--- src/rtl/action_table_ctrl.sv ---
// Action table port sequencer: zeroing sweep after reset / clear, lookup-priority
// arbitration with a starvation guard for config writes, and a 2-stage lookup
// pipeline that decodes the BRAM word into registered action results.
module action_table_ctrl #(
   parameter int DEPTH        = 1024,
   parameter int AW           = 10,
   parameter int STARVE_LIMIT = 8
) (
   input  logic          clk,
   input  logic          rst_n,
   input  logic          lk_valid,
   input  logic [AW-1:0] lk_flow_id,
   output logic          lk_ready,
   input  logic          wr_valid,
   input  logic [AW-1:0] wr_addr,
   input  logic [31:0]   wr_data,
   output logic          wr_ready,
   output logic          wr_done,
   input  logic          clear_req,
   output logic          busy,
   output logic          act_valid,
   output logic          act_hit,
   output logic          act_drop,
   output logic          act_forward,
   output logic          act_modify,
   output logic          act_trap,
   output logic          act_count,
   output logic [3:0]    act_out_port,
   output logic [AW-1:0] act_flow_id,
   output logic          mem_en,
   output logic          mem_we,
   output logic [AW-1:0] mem_addr,
   output logic [19:0]   mem_wdata,
   input  logic [19:0]   mem_rdata
);

   typedef enum logic [1:0] {S_INIT, S_RUN, S_CLEAR} state_t;
   localparam int SCW = $clog2(STARVE_LIMIT + 1);

   state_t          state, state_nxt;
   logic [AW-1:0]   ptr;
   logic            sweep_last;
   logic [SCW-1:0]  starve_cnt;
   logic            forced, lk_gnt, wr_gnt;
   logic [1:0]      vld_pipe;
   logic [AW-1:0]   fid_s1;
   logic            hit_s1;
   logic [19:0]     wr_word;
   logic            unused_wr_bits;

   assign sweep_last     = (ptr == AW'(DEPTH - 1));
   assign unused_wr_bits = ^wr_data[31:9];
   assign wr_word        = {wr_data[0], wr_data[1], wr_data[2], wr_data[6:3],
                            wr_data[7], wr_data[8], 1'b1, 10'(wr_addr)};

   // State register and sweep pointer; pointer parks at 0 outside a sweep
   always_ff @(posedge clk or negedge rst_n) begin
      if (!rst_n) begin
         state <= S_INIT;
         ptr   <= '0;
      end else begin
         state <= state_nxt;
         if (state != S_RUN && !sweep_last) ptr <= ptr + 1'b1;
         else                               ptr <= '0;
      end
   end

   // Next state, handshakes and the memory port mux (one grant per cycle)
   always_comb begin
      state_nxt = state;
      busy      = 1'b1;
      forced    = 1'b0;
      lk_ready  = 1'b0;
      wr_ready  = 1'b0;
      mem_en    = 1'b0;
      mem_we    = 1'b0;
      mem_addr  = '0;
      mem_wdata = '0;
      case (state)
         S_INIT, S_CLEAR: begin
            if (sweep_last) state_nxt = S_RUN;
            // held in reset the port stays quiet even though state reads INIT
            mem_en   = rst_n;
            mem_we   = rst_n;
            mem_addr = ptr;
         end
         S_RUN: begin
            busy     = 1'b0;
            forced   = wr_valid && (starve_cnt == SCW'(STARVE_LIMIT));
            lk_ready = !forced;
            wr_ready = !lk_valid || forced;
            if (clear_req) state_nxt = S_CLEAR;
         end
         default: state_nxt = S_INIT;
      endcase
      lk_gnt = lk_valid && lk_ready;
      wr_gnt = wr_valid && wr_ready && !lk_gnt;
      if (lk_gnt) begin
         mem_en   = 1'b1;
         mem_addr = lk_flow_id;
      end else if (wr_gnt) begin
         mem_en    = 1'b1;
         mem_we    = 1'b1;
         mem_addr  = wr_addr;
         mem_wdata = wr_word;
      end
   end

   // Count lookup grants that overtook a waiting write
   always_ff @(posedge clk or negedge rst_n) begin
      if (!rst_n)                   starve_cnt <= '0;
      else if (wr_gnt || !wr_valid) starve_cnt <= '0;
      else if (lk_gnt)              starve_cnt <= starve_cnt + 1'b1;
   end

   // Write completion strobe, one cycle after the grant
   always_ff @(posedge clk or negedge rst_n) begin
      if (!rst_n) wr_done <= 1'b0;
      else        wr_done <= wr_gnt;
   end

   // Lookup valid shift and flow_id tag riding alongside the BRAM read
   always_ff @(posedge clk or negedge rst_n) begin
      if (!rst_n) begin
         vld_pipe <= '0;
         fid_s1   <= '0;
      end else begin
         vld_pipe <= {vld_pipe[0], lk_gnt};
         if (lk_gnt) fid_s1 <= lk_flow_id;
      end
   end

   assign hit_s1    = vld_pipe[0] && mem_rdata[10] && (mem_rdata[9:0] == 10'(fid_s1));
   assign act_valid = vld_pipe[1];

   // Registered decode; fields are zero on a miss or when no result is due
   always_ff @(posedge clk or negedge rst_n) begin
      if (!rst_n) begin
         act_hit      <= 1'b0;
         act_drop     <= 1'b0;
         act_forward  <= 1'b0;
         act_modify   <= 1'b0;
         act_out_port <= '0;
         act_trap     <= 1'b0;
         act_count    <= 1'b0;
         act_flow_id  <= '0;
      end else begin
         act_hit      <= hit_s1;
         act_drop     <= hit_s1 & mem_rdata[19];
         act_forward  <= hit_s1 & mem_rdata[18];
         act_modify   <= hit_s1 & mem_rdata[17];
         act_out_port <= hit_s1 ? mem_rdata[16:13] : 4'd0;
         act_trap     <= hit_s1 & mem_rdata[12];
         act_count    <= hit_s1 & mem_rdata[11];
         act_flow_id  <= vld_pipe[0] ? fid_s1 : '0;
      end
   end

endmodule
--- config.mk ---
export PLATFORM = ihp-sg13g2
export DESIGN_NAME = action_table_ctrl
export DESIGN_NICKNAME = d
export VERILOG_FILES = /design/src/rtl/action_table_ctrl.sv
export SDC_FILE = /design/constraint.sdc
export NUM_CORES = 1
export LEC_CHECK = 0
export BUFFER_PORTS_ARGS = -buffer_cell sg13g2_buf_2
export CAP_MARGIN = 25
export CORE_MARGIN = 22
export CORE_UTILIZATION = 42
export DETAILED_ROUTE_END_ITERATION = 7
export PLACE_DENSITY = 0.78
export SLEW_MARGIN = 20
export SYNTH_ARGS = -nofsm -noshare
export SYNTH_HDL_FRONTEND = slang
export SYNTH_SLANG_ARGS = --single-unit
--- constraint.sdc ---
create_clock -name clk -period 1.09 [get_ports clk]
set_input_delay 0.218 -clock clk [delete_from_list [all_inputs] [get_ports clk]]
set_output_delay 0.218 -clock clk [all_outputs]
set_load 0.03 [all_outputs]
==> summary.md, run 1 <==
| Metric | Value |
|---|---|
| Clk sinks | `49` |
| MaxCap Viol Count | `0` |
| Post-synthesis area per instance | `18.38 sq um` |
| Max clock buf depth | `2` |
| Die W | `143.7 microns` |
| Core Box Area | `0.009765 sq mm` |
| Clock power frac | `21.5%` |
| Worst path slowest cell | `dfrbpq_2` |
| Setup crit end kind | `output port` |
| N_taps | `0` |
| Power Total | `3.245 mW` |
| Worst hold stages | `2` |
| Commonest non-fill, non-tap cell in the layout | `buf_2` |
| Outcome | `finished, violations left` |
| Vias in the first global route | `1996` |
| IO Count | `134` |
| Setup WS pre-CTS | `-163.6 ps` |
| Iter 0 DRT Violations | `100` |
| Hold Path Class | `input port to register` |
| Post-Layout Cell Count | `393` |
| First-pass GRT wire length | `14050 microns` |
| Kind of critical path | `register to output port` |
| Antenna Cells | `0` |
| Final WS setup | `-438.8 ps` |
| Total congestion overflow | `0` |
| Fillers | `521` |
| Worst path max stage delay | `190 ps` |
| Worst hold path endpoint | `act_modify$_DFF_PN0_` |
| Share of layout cells above drive strength 1 | `38.68%` |
| Area of the multi-input gates | `0.001637 sq mm` |
| Req. time, crit path | `870 ps` |
| Setup TNS | `-12890 ps` |
| Final net count | `465` |
| Die area | `0.02064 sq mm` |
| Max Slew Vio Count | `0` |
| Number of detailed-route iterations in the first pass | `4` |
| Fmax | `654.1 MHz` |
| Hold Slack | `131.5 ps` |
| Die Y | `143.7 microns` |
| Worst r2r dst | `fid_s1[3]$_DFFE_PN0P_` |
| CTS Buf Count | `9` |
| Worst slew margin | `91.17%` |
| H-tree Lvls | `3` |
| P_sw | `0.4446 mW` |
| RR Startpoint | `starve_cnt[2]$_DFFE_PN0P_` |
| Gp weighted congestion | `0.5410` |
| Synthesis-to-finish area growth | `39.02%` |
| Wire length per cell | `25.59 microns` |
| Final Util | `59.38%` |
| Syn Inst Count | `227` |
| Sequence of cells on the critical path | `or3_1 > o21ai_1 > nand3_1 > buf_4 > buf_8 > o21ai_1 > buf_2` |
| Setup-failing EPs final | `40` |
| Final Cycle Share | `140.3%` |
| P per Cell Area | `559.6 mW/mm^2` |
| Synthesis warning total | `1` |
| Metal4 WL post-DR | `192 microns` |
| Clk_skew | `5.076 ps` |
| Switching share of power | `13.70%` |
| Design Area, Final | `0.005799 sq mm` |
| CTS tree | `done` |
| Worst VDD drop | `6.467 mV` |
| Combinational power share | `4.2%` |
| Tot GR Track Use | `6.514%` |
| Part of the Yosys area used for sequential elements | `57.55%` |
| FF-to-FF setup slack | `-60 ps` |
| Routed WL | `10060 microns` |
| Hold_sp | `mem_rdata[17]` |
| Clk pin slew, worst setup/hold paths | `50 ps` |
| Crit path buf inv count | `3` |
| Via/cell ratio | `5.260` |
| Post-Synthesis Cell Area | `0.004171 sq mm` |
| RSZ-0062 raised after global routing | `true` |
| Failing checks | `setup timing` |
| CTS Hold Bufs | `0` |
| Crit path time final | `1529 ps` |
| Detail Placement HPWL | `8373 microns` |
| ANT nets after route | `0` |
| Max-fanout violation count | `0` |
| Flop pwr share | `74.2%` |
| Number of remaining DRC errors | `0` |
| CTS root buf | `buf_4` |
| Initial antenna violation count | `0` |
| Skew-Pair Late Insertion Delay | `230 ps` |
| Metal3 Wirelength | `4117 microns` |
| CP delay by family, top | `buffers and inverters` |
| Post-synth net total | `304` |
| Leakage | `285.9 nW` |
| Dpl cell area | `0.005483 sq mm` |
| Site row count | `26` |
| Internal Power | `2.800 mW` |
| CP Max Fanout | `8` |
| Via count | `2067` |
| Flip-flop and latch area | `0.002410 sq mm` |
| Wire length on Metal2 | `5747 microns` |
| Worst-margin pin slew | `221.3 ps` |
| Critical path launch point type | `register` |
| Largest net degree at the start of global routing | `9` |
| Inst Count DP | `369` |
| Port Buf Inserts | `110` |
| Commonest cells after routing, fill and taps aside | `110 x buf_2, 44 x dfrbpq_1, 39 x buf_1` |
| Most frequent CP cell | `o21ai_1` |
| Reg2Reg Depth | `7` |
| Starting Density | `42.72%` |
| Synthesized flop and latch total | `49` |
| Final Hold Vio Count | `0` |
| Arrival @ worst endpoint | `1310 ps` |
| Count of cell types in the netlist | `29` |
## worst max path at each step
stage	startpoint	endpoint	cells past startpoint
2_1_floorplan	starve_cnt[2]$_DFFE_PN0P_	mem_addr[1]	6
3_3_place_gp	starve_cnt[2]$_DFFE_PN0P_	mem_wdata[14]	8
3_5_place_dp	starve_cnt[2]$_DFFE_PN0P_	mem_addr[6]	7
4_1_cts	starve_cnt[2]$_DFFE_PN0P_	mem_addr[6]	7
5_1_grt	starve_cnt[2]$_DFFE_PN0P_	mem_addr[6]	7
6_report	starve_cnt[2]$_DFFE_PN0P_	mem_addr[6]	7
## power by group through the flow
stage               logic [mW]  registers (mW)  clock network [mW]
floorplan               0.0250            2.44                   0
global placement         0.131            2.44                   0
detailed placement       0.135            2.44                   0
CTS                      0.139            2.41               0.721
global route             0.151            2.40               0.790
finish                   0.138            2.41               0.699
## timing repair
action	CTS	global route
setup buffers	3	7
pin swaps	1	5
gates resized for setup	11	7
endpoints found under the hold margin	0	0
endpoints found under the setup margin	38	46
## cell families after synthesis
group | synth area share, %
mux | 4.394
flops | 57.55
buf+inv | 4.568
compound gates | 7.648
simple gates | 19.58
xor+xnor | 6.264
## layout make-up
type / count / area share [%]
repair buffers: 159 / 25.69
multi-input cells: 153 / 28.22
clock inverters: 7 / 0.6571
flip-flops and latches: 49 / 41.55
inverters: 16 / 1.627
clock buffers: 9 / 2.253
## metal layers
layer / vias to the layer above / GRT usage (%) / part of all wire [%]
Metal3: 42 / 9.393 / 41
Metal1: 1124 / - / -
Metal4: 0 / 0 / 1.9
Metal2: 901 / 17.71 / 57
Metal5: - / 0 / 0
## cell usage after synthesis
master / instances / share of area, %
mux2_1: 9 / 3.9
nand4_1: 5 / 1.3
mux2_2: 1 / 0.48
inv_1: 14 / 1.8
buf_2: 1 / 0.22
inv_4: 1 / 0.26
buf_4: 4 / 1.4
inv_2: 1 / 0.17
nand2_1: 14 / 2.4
dfrbpq_1: 49 / 58
a21o_1: 1 / 0.30
xor2_1: 5 / 1.7
nor2_1: 21 / 3.7
nor2b_1: 2 / 0.44
nand3b_1: 2 / 0.61
and2_1: 30 / 6.5
nor2_2: 1 / 0.26
nor4_1: 1 / 0.26
nor3_1: 3 / 0.65
xnor2_1: 13 / 4.5
buf_1: 4 / 0.70
or3_1: 2 / 0.61
o21ai_1: 15 / 3.3
a21oi_1: 8 / 1.7
a22oi_1: 9 / 2.3
or2_1: 1 / 0.22
nor4_2: 1 / 0.52
nand3_1: 8 / 1.7
and4_1: 1 / 0.35
## registers in the layout, indices dropped and copies added, names as in the netlist, 2 cells and up
register      cells
ptr              10
starve_cnt        4
state             2
act_flow_id      10
vld_pipe          2
act_out_port      4
fid_s1           10
Power figures use the tool's default switching activity.
==> inputs of run 2 (changes only) <==
--- a/config.mk
+++ b/config.mk
@@ -9,3 +9,3 @@
 export CAP_MARGIN = 25
-export CORE_MARGIN = 22
+export CORE_MARGIN = 24
 export CORE_UTILIZATION = 42
==> constraint.sdc (replaced) <==
create_clock -name clk -period 1.4 [get_ports clk]
set_input_delay 0.28 -clock clk [delete_from_list [all_inputs] [get_ports clk]]
set_output_delay 0.28 -clock clk [all_outputs]
set_load 0.05 [all_outputs]
==> summary.md, run 2 (same netlist as run 1, synthesis figures left out) <==
| Metric | Value |
|---|---|
| Worst-margin pin slew | `235.0 ps (was 221.3 ps)` |
| Fmax | `627.8 MHz` |
| Sequence of cells on the critical path | `or3_1 > o21ai_1 > nand3_1 > buf_4 > buf_8 > buf_4 > o21ai_1 > buf_4 (was or3_1 > o21ai_1 > nand3_1 > buf_4 > buf_8 > o21ai_1 > buf_2)` |
| Metal2 GRT Util | `19.24% (was 17.71%)` |
| Gp weighted congestion | `0.5558 (was 0.5410)` |
| CP startpoint | `starve_cnt[2]$_DFFE_PN0P_ (unchanged)` |
| Hold Path Class | `input port to register (unchanged)` |
| Number of remaining DRC errors | `0 (unchanged)` |
| Post-Layout Cell Count | `382 (was 393)` |
| RR Startpoint | `fid_s1[4]$_DFFE_PN0P_ (was starve_cnt[2]$_DFFE_PN0P_)` |
| Req. time, crit path | `1120 ps (was 870 ps)` |
| Setup-failing EPs final | `32 (was 40)` |
| Metal4 Use GR | `0.3161% (was 0%)` |
| IO Count | `134 (unchanged)` |
| Core Box Area | `0.009390 sq mm (was 0.009765 sq mm)` |
| Tot GR Track Use | `6.606% (was 6.514%)` |
| ANT nets after route | `0 (unchanged)` |
| CP Max Fanout | `5 (was 8)` |
| Skew-Pair Late Insertion Delay | `230 ps (about the same)` |
| Leakage | `259.5 nW (was 285.9 nW)` |
| CTS Buf Count | `9 (unchanged)` |
| Outcome | `finished, violations left (unchanged)` |
| Iter 0 DRT Violations | `132 (was 100)` |
| Worst slew margin | `90.63% (was 91.17%)` |
| H-tree Lvls | `3 (unchanged)` |
| First-pass GRT wire length | `15260 microns (was 14050 microns)` |
| Wire length per cell | `28.12 microns (was 25.59 microns)` |
| Design Area, Final | `0.006075 sq mm (was 0.005799 sq mm)` |
| P per Cell Area | `417.3 mW/mm^2 (was 559.6 mW/mm^2)` |
| Failing checks | `setup timing (unchanged)` |
| Max Slew Vio Count | `0 (unchanged)` |
| Inst Count DP | `357 (was 369)` |
| MaxCap Viol Count | `0 (unchanged)` |
| Total congestion overflow | `0 (unchanged)` |
| Crit path buf inv count | `4 (was 3)` |
| Largest registers | `act_flow_id: 10 flops, fid_s1: 10 flops, ptr: 10 flops (unchanged)` |
| Clk sinks | `49 (unchanged)` |
| Dpl cell area | `0.005323 sq mm (was 0.005483 sq mm)` |
| Final WS setup | `-192.8 ps (was -438.8 ps)` |
| Initial antenna violation count | `0 (unchanged)` |
| CTS root buf | `buf_4 (unchanged)` |
| RSZ-0062 raised after global routing | `true (unchanged)` |
| Die W | `147.7 microns (was 143.7 microns)` |
| Detail Placement HPWL | `8360 microns (was 8373 microns)` |
| Via/cell ratio | `5.521 (was 5.260)` |
| Final net count | `454 (was 465)` |
| Kind of critical path | `register to output port (unchanged)` |
| Antenna Cells | `0 (unchanged)` |
| Vias in the first global route | `2064 (was 1996)` |
| CP delay by family, top | `buffers and inverters (unchanged)` |
| Most frequent CP cell | `buf_4 (was o21ai_1)` |
| CTS Hold Bufs | `0 (unchanged)` |
| Setup TNS | `-4626 ps (was -12890 ps)` |
| Largest net degree at the start of global routing | `9 (unchanged)` |
| CTS tree | `done (unchanged)` |
| Worst path slowest cell | `dfrbpq_2 (unchanged)` |
| Site row count | `25 (was 26)` |
| Port Buf Inserts | `110 (unchanged)` |
| Hold_sp | `mem_rdata[18] (was mem_rdata[17])` |
| Commonest cells after routing, fill and taps aside | `80 x buf_2, 46 x dfrbpq_1, 28 x buf_1 (was 110 x buf_2, 44 x dfrbpq_1, 39 x buf_1)` |
| Arrival @ worst endpoint | `1310 ps (about the same)` |
| Share of layout cells above drive strength 1 | `39.27% (was 38.68%)` |
| Clk pin slew, worst setup/hold paths | `50 ps (about the same)` |
| Commonest non-fill, non-tap cell in the layout | `buf_2 (unchanged)` |
| Final Hold Vio Count | `0 (unchanged)` |
| Fillers | `460 (was 521)` |
| Top Usage Layer GRT | `Metal2 (unchanged)` |
| Worst path max stage delay | `190 ps (about the same)` |
| Synthesis-to-finish area growth | `45.63% (was 39.02%)` |
| Die area | `0.02180 sq mm (was 0.02064 sq mm)` |
| Critical path launch point type | `register (unchanged)` |
| Max-fanout violation count | `0 (unchanged)` |
| Routed WL | `10740 microns (was 10060 microns)` |
| Setup crit end kind | `output port (unchanged)` |
| Die Y | `147.7 microns (was 143.7 microns)` |
| Worst VDD drop | `6.012 mV (was 6.467 mV)` |
| Routing usage on Metal3 | `8.238% (was 9.393%)` |
| Via count | `2109 (was 2067)` |
| Max clock buf depth | `2 (unchanged)` |
| Crit path time final | `1593 ps` |
| Clk_skew | `6.449 ps (was 5.076 ps)` |
| Power Total | `2.535 mW (was 3.245 mW)` |
| Starting Density | `44.43% (was 42.72%)` |
| Number of detailed-route iterations in the first pass | `4 (unchanged)` |
| N_taps | `0 (unchanged)` |
| Final Cycle Share | `113.8%` |
run 2: cell types whose count changed in the layout (fill, tap and decap cells not counted), moves of 2 or more:
cell / before / now
buf_2: 110 / 80
buf_8: 7 / 23
buf_4: 12 / 24
buf_1: 39 / 28
and2_1: 30 / 26
and2_2: 0 / 4
buf_16: 0 / 2
dfrbpq_1: 44 / 46
dfrbpq_2: 5 / 3
nor2_1: 12 / 14
nor2_2: 10 / 8
run 2: repair_timing:
action	4_1_cts	5_1_grt
setup buffers	6	3
endpoints found under the setup margin	32	33
gates resized for setup	46	29
pin swaps	15	8
gates cloned	0	0
run 2: final timing paths:
path,cells past startpoint,slack (ps),to
setup / recovery,8,-190,mem_addr[2]
hold / removal,2,200,act_forward$_DFF_PN0_
setup reg to reg,5,220,act_trap$_DFF_PN0_
hold reg to reg,0,270,vld_pipe[1]$_DFF_PN0_
max in group asynchronous,3,620,state[1]$_DFFE_PN0P_
min in group asynchronous,1,260,act_out_port[3]$_DFF_PN0_
run 2: cell type report:
class                      instances  area [sq um]  area share [%]
clock buffer                       9         130.6           2.151
timing repair buffer             148          1780           29.30
clock inverter                     7         38.10          0.6272
inverter                          16         94.35           1.553
multi-input combinational        153          1626           26.76
sequential                        49          2406           39.61
run 2: report_power, final:
part           switching [mW]  total [mW]  internal, mW
sequential       0.0000000101        1.87          1.87
combinational          0.0559       0.110        0.0545
clock                   0.298       0.550         0.252
total                   0.354        2.54          2.18
run 2: stage by stage:
step                hold WS (ps)  utilization, %  worst slack [ps]
floorplan                  200.6               -            -14.03
global placement           257.8           56.70             22.39
detailed placement         261.6           56.70            -9.562
CTS                        183.3           62.59            -234.9
global route               163.3           64.70            -297.4
finish                     195.4           64.70            -192.8
run 2: per-layer routing:
metal / vias to the layer above / routed length (microns)
Metal4: 0 / 336
Metal3: 51 / 3849
Metal5: - / 0
Metal2: 957 / 6554
Metal1: 1101 / -
==> inputs of run 3 (changes only) <==
RECOVER_POWER = 50   (was default)
==> summary.md, run 3 (same netlist as run 1, synthesis figures left out) <==
| Metric | Value |
|---|---|
| Outcome | `finished, violations left (unchanged)` |
| Failing checks | `setup timing (unchanged)` |
| Routed WL | `10730 microns (was 10740 microns)` |
| Hold_sp | `mem_rdata[18] (unchanged)` |
| Routing usage on Metal3 | `8.238% (unchanged)` |
| Die Y | `147.7 microns (unchanged)` |
| Core Box Area | `0.009390 sq mm (unchanged)` |
| Number of detailed-route iterations in the first pass | `4 (unchanged)` |
| Metal2 GRT Util | `19.24% (unchanged)` |
| Hold Path Class | `input port to register (unchanged)` |
| Leakage | `259.3 nW (was 259.5 nW)` |
| Hold Slack | `193.8 ps (was 195.4 ps)` |
| MaxCap Viol Count | `0 (unchanged)` |
| Die W | `147.7 microns (unchanged)` |
| Max-fanout violation count | `0 (unchanged)` |
| Worst hold stages | `2 (unchanged)` |
| Reg2Reg Depth | `5 (unchanged)` |
| Skew-Pair Late Insertion Delay | `230 ps (about the same)` |
| Commonest cells after routing, fill and taps aside | `77 x buf_2, 46 x dfrbpq_1, 31 x buf_1 (was 80 x buf_2, 46 x dfrbpq_1, 28 x buf_1)` |
| Fmax | `628.8 MHz (was 627.8 MHz)` |
| Site row count | `25 (unchanged)` |
| Final net count | `454 (unchanged)` |
| First-pass GRT wire length | `15260 microns (unchanged)` |
| IO Count | `134 (unchanged)` |
| Iter 0 DRT Violations | `134 (was 132)` |
| Clk pin slew, worst setup/hold paths | `50 ps (about the same)` |
| Wire length per cell | `28.10 microns (was 28.12 microns)` |
| Initial antenna violation count | `0 (unchanged)` |
| N_taps | `0 (unchanged)` |
| Metal4 Use GR | `0.3161% (unchanged)` |
| Via/cell ratio | `5.508 (was 5.521)` |
| P per Cell Area | `417.4 mW/mm^2 (was 417.3 mW/mm^2)` |
| Largest registers | `act_flow_id: 10 flops, fid_s1: 10 flops, ptr: 10 flops (unchanged)` |
| Setup TNS | `-4549 ps (was -4626 ps)` |
| Detail Placement HPWL | `8360 microns (unchanged)` |
| Gp weighted congestion | `0.5558 (unchanged)` |
| Via count | `2104 (was 2109)` |
| Clk sinks | `49 (unchanged)` |
| ANT nets after route | `0 (unchanged)` |
| Req. time, crit path | `1120 ps (about the same)` |
| Synthesis-to-finish area growth | `45.50% (was 45.63%)` |
| Worst VDD drop | `6.021 mV (was 6.012 mV)` |
| Die area | `0.02180 sq mm (unchanged)` |
| CTS tree | `done (unchanged)` |
| Critical path launch point type | `register (unchanged)` |
| Tot GR Track Use | `6.606% (unchanged)` |
| Worst-margin pin slew | `234.5 ps (was 235.0 ps)` |
| Worst r2r dst | `act_trap$_DFF_PN0_ (unchanged)` |
| Power Total | `2.533 mW (was 2.535 mW)` |
| CTS Buf Count | `9 (unchanged)` |
| Final Hold Vio Count | `0 (unchanged)` |
| Inst Count DP | `357 (unchanged)` |
| Crit path time final | `1590 ps (was 1593 ps)` |
| RR Startpoint | `fid_s1[4]$_DFFE_PN0P_ (unchanged)` |
| Final WS setup | `-190.3 ps (was -192.8 ps)` |
| Number of remaining DRC errors | `0 (unchanged)` |
| Setup crit end kind | `output port (unchanged)` |
| Commonest non-fill, non-tap cell in the layout | `buf_2 (unchanged)` |
| Largest net degree at the start of global routing | `9 (unchanged)` |
| Top Usage Layer GRT | `Metal2 (unchanged)` |
| Port Buf Inserts | `110 (unchanged)` |
| Starting Density | `44.43% (unchanged)` |
| Worst slew margin | `90.65% (was 90.63%)` |
| Final Cycle Share | `113.6% (was 113.8%)` |
| Share of layout cells above drive strength 1 | `38.48% (was 39.27%)` |
| Max Slew Vio Count | `0 (unchanged)` |
| Worst hold path endpoint | `act_forward$_DFF_PN0_ (unchanged)` |
| H-tree Lvls | `3 (unchanged)` |
| Arrival @ worst endpoint | `1310 ps (about the same)` |
| Setup-failing EPs final | `32 (unchanged)` |
| Vias in the first global route | `2064 (unchanged)` |
| Antenna Cells | `0 (unchanged)` |
| CTS root buf | `buf_4 (unchanged)` |
| CTS Hold Bufs | `0 (unchanged)` |
| Total congestion overflow | `0 (unchanged)` |
| Clk_skew | `5.999 ps (was 6.449 ps)` |
| FF-to-FF setup slack | `230 ps (was 220 ps)` |
| CP Max Fanout | `5 (unchanged)` |
| Max clock buf depth | `2 (unchanged)` |
| Post-Layout Cell Count | `382 (unchanged)` |
| Kind of critical path | `register to output port (unchanged)` |
| RSZ-0062 raised after global routing | `true (unchanged)` |
==> run 3: cell count changes in the layout (fill, tap and decap cells not counted) <==
cell and change:
buf_1 +3, buf_2 -3
==> run 3: routing by layer <==
| layer | vias to the layer above | routed length [microns] |
|---|---|---|
| Metal1 | 1100 | - |
| Metal2 | 950 | 6503 |
| Metal3 | 54 | 3832 |
| Metal4 | 0 | 397 |
| Metal5 | - | 0 |
==> run 3: power breakdown <==
| part | internal, mW | switching [mW] | total, mW |
|---|---|---|---|
| Sequential | 1.87 | 0.0000000101 | 1.87 |
| Combinational | 0.0539 | 0.0557 | 0.110 |
| Clock | 0.252 | 0.297 | 0.549 |
==> run 3: how the worst max path moves through the flow <==
stage / start / endpoint / slack, ps
after global placement: starve_cnt[2]$_DFFE_PN0P_ / mem_addr[0] / 20
after detailed placement: starve_cnt[2]$_DFFE_PN0P_ / mem_addr[4] / -10
after floorplan: starve_cnt[2]$_DFFE_PN0P_ / mem_addr[1] / -10
after global routing: starve_cnt[2]$_DFFE_PN0P_ / mem_addr[9] / -300
final: starve_cnt[2]$_DFFE_PN0P_ / mem_addr[2] / -190
after CTS: starve_cnt[2]$_DFFE_PN0P_ / mem_addr[4] / -230
==> run 3: cell type report <==
cell class,count,area (sq um)
Clock inverter,7,38.10
Inverter,16,94.35
Sequential cell,49,2406
Fill cell,463,3320
Clock buffer,9,130.6
Timing Repair Buffer,148,1774
Multi-Input combinational cell,153,1626
==> run 3: critical path, stage by stage, from the launching register on <==
cell      delay (ps)
dfrbpq_2         190
or3_1            160
o21ai_1          120
nand3_1          100
buf_4            100
buf_8             90
buf_4             80
o21ai_1           90
buf_4            150
==> run 3: repair_timing <==
item | in CTS | in global routing
pin swaps | 15 | 8
setup buffers | 6 | 3
resized for setup | 46 | 29
endpoints found under the hold margin | 0 | 0
setup endpoints to repair | 32 | 33
==> run 3: metrics by stage <==
stage          area [sq um]  util [%]  worst slack (ps)
6_report               6069     64.64            -190.3
5_1_grt                6069     64.64            -297.4
4_1_cts                5877     62.59            -234.9
3_5_place_dp           5323     56.70            -9.562
3_3_place_gp           5323     56.70             22.39
2_1_floorplan          4186         -            -14.03
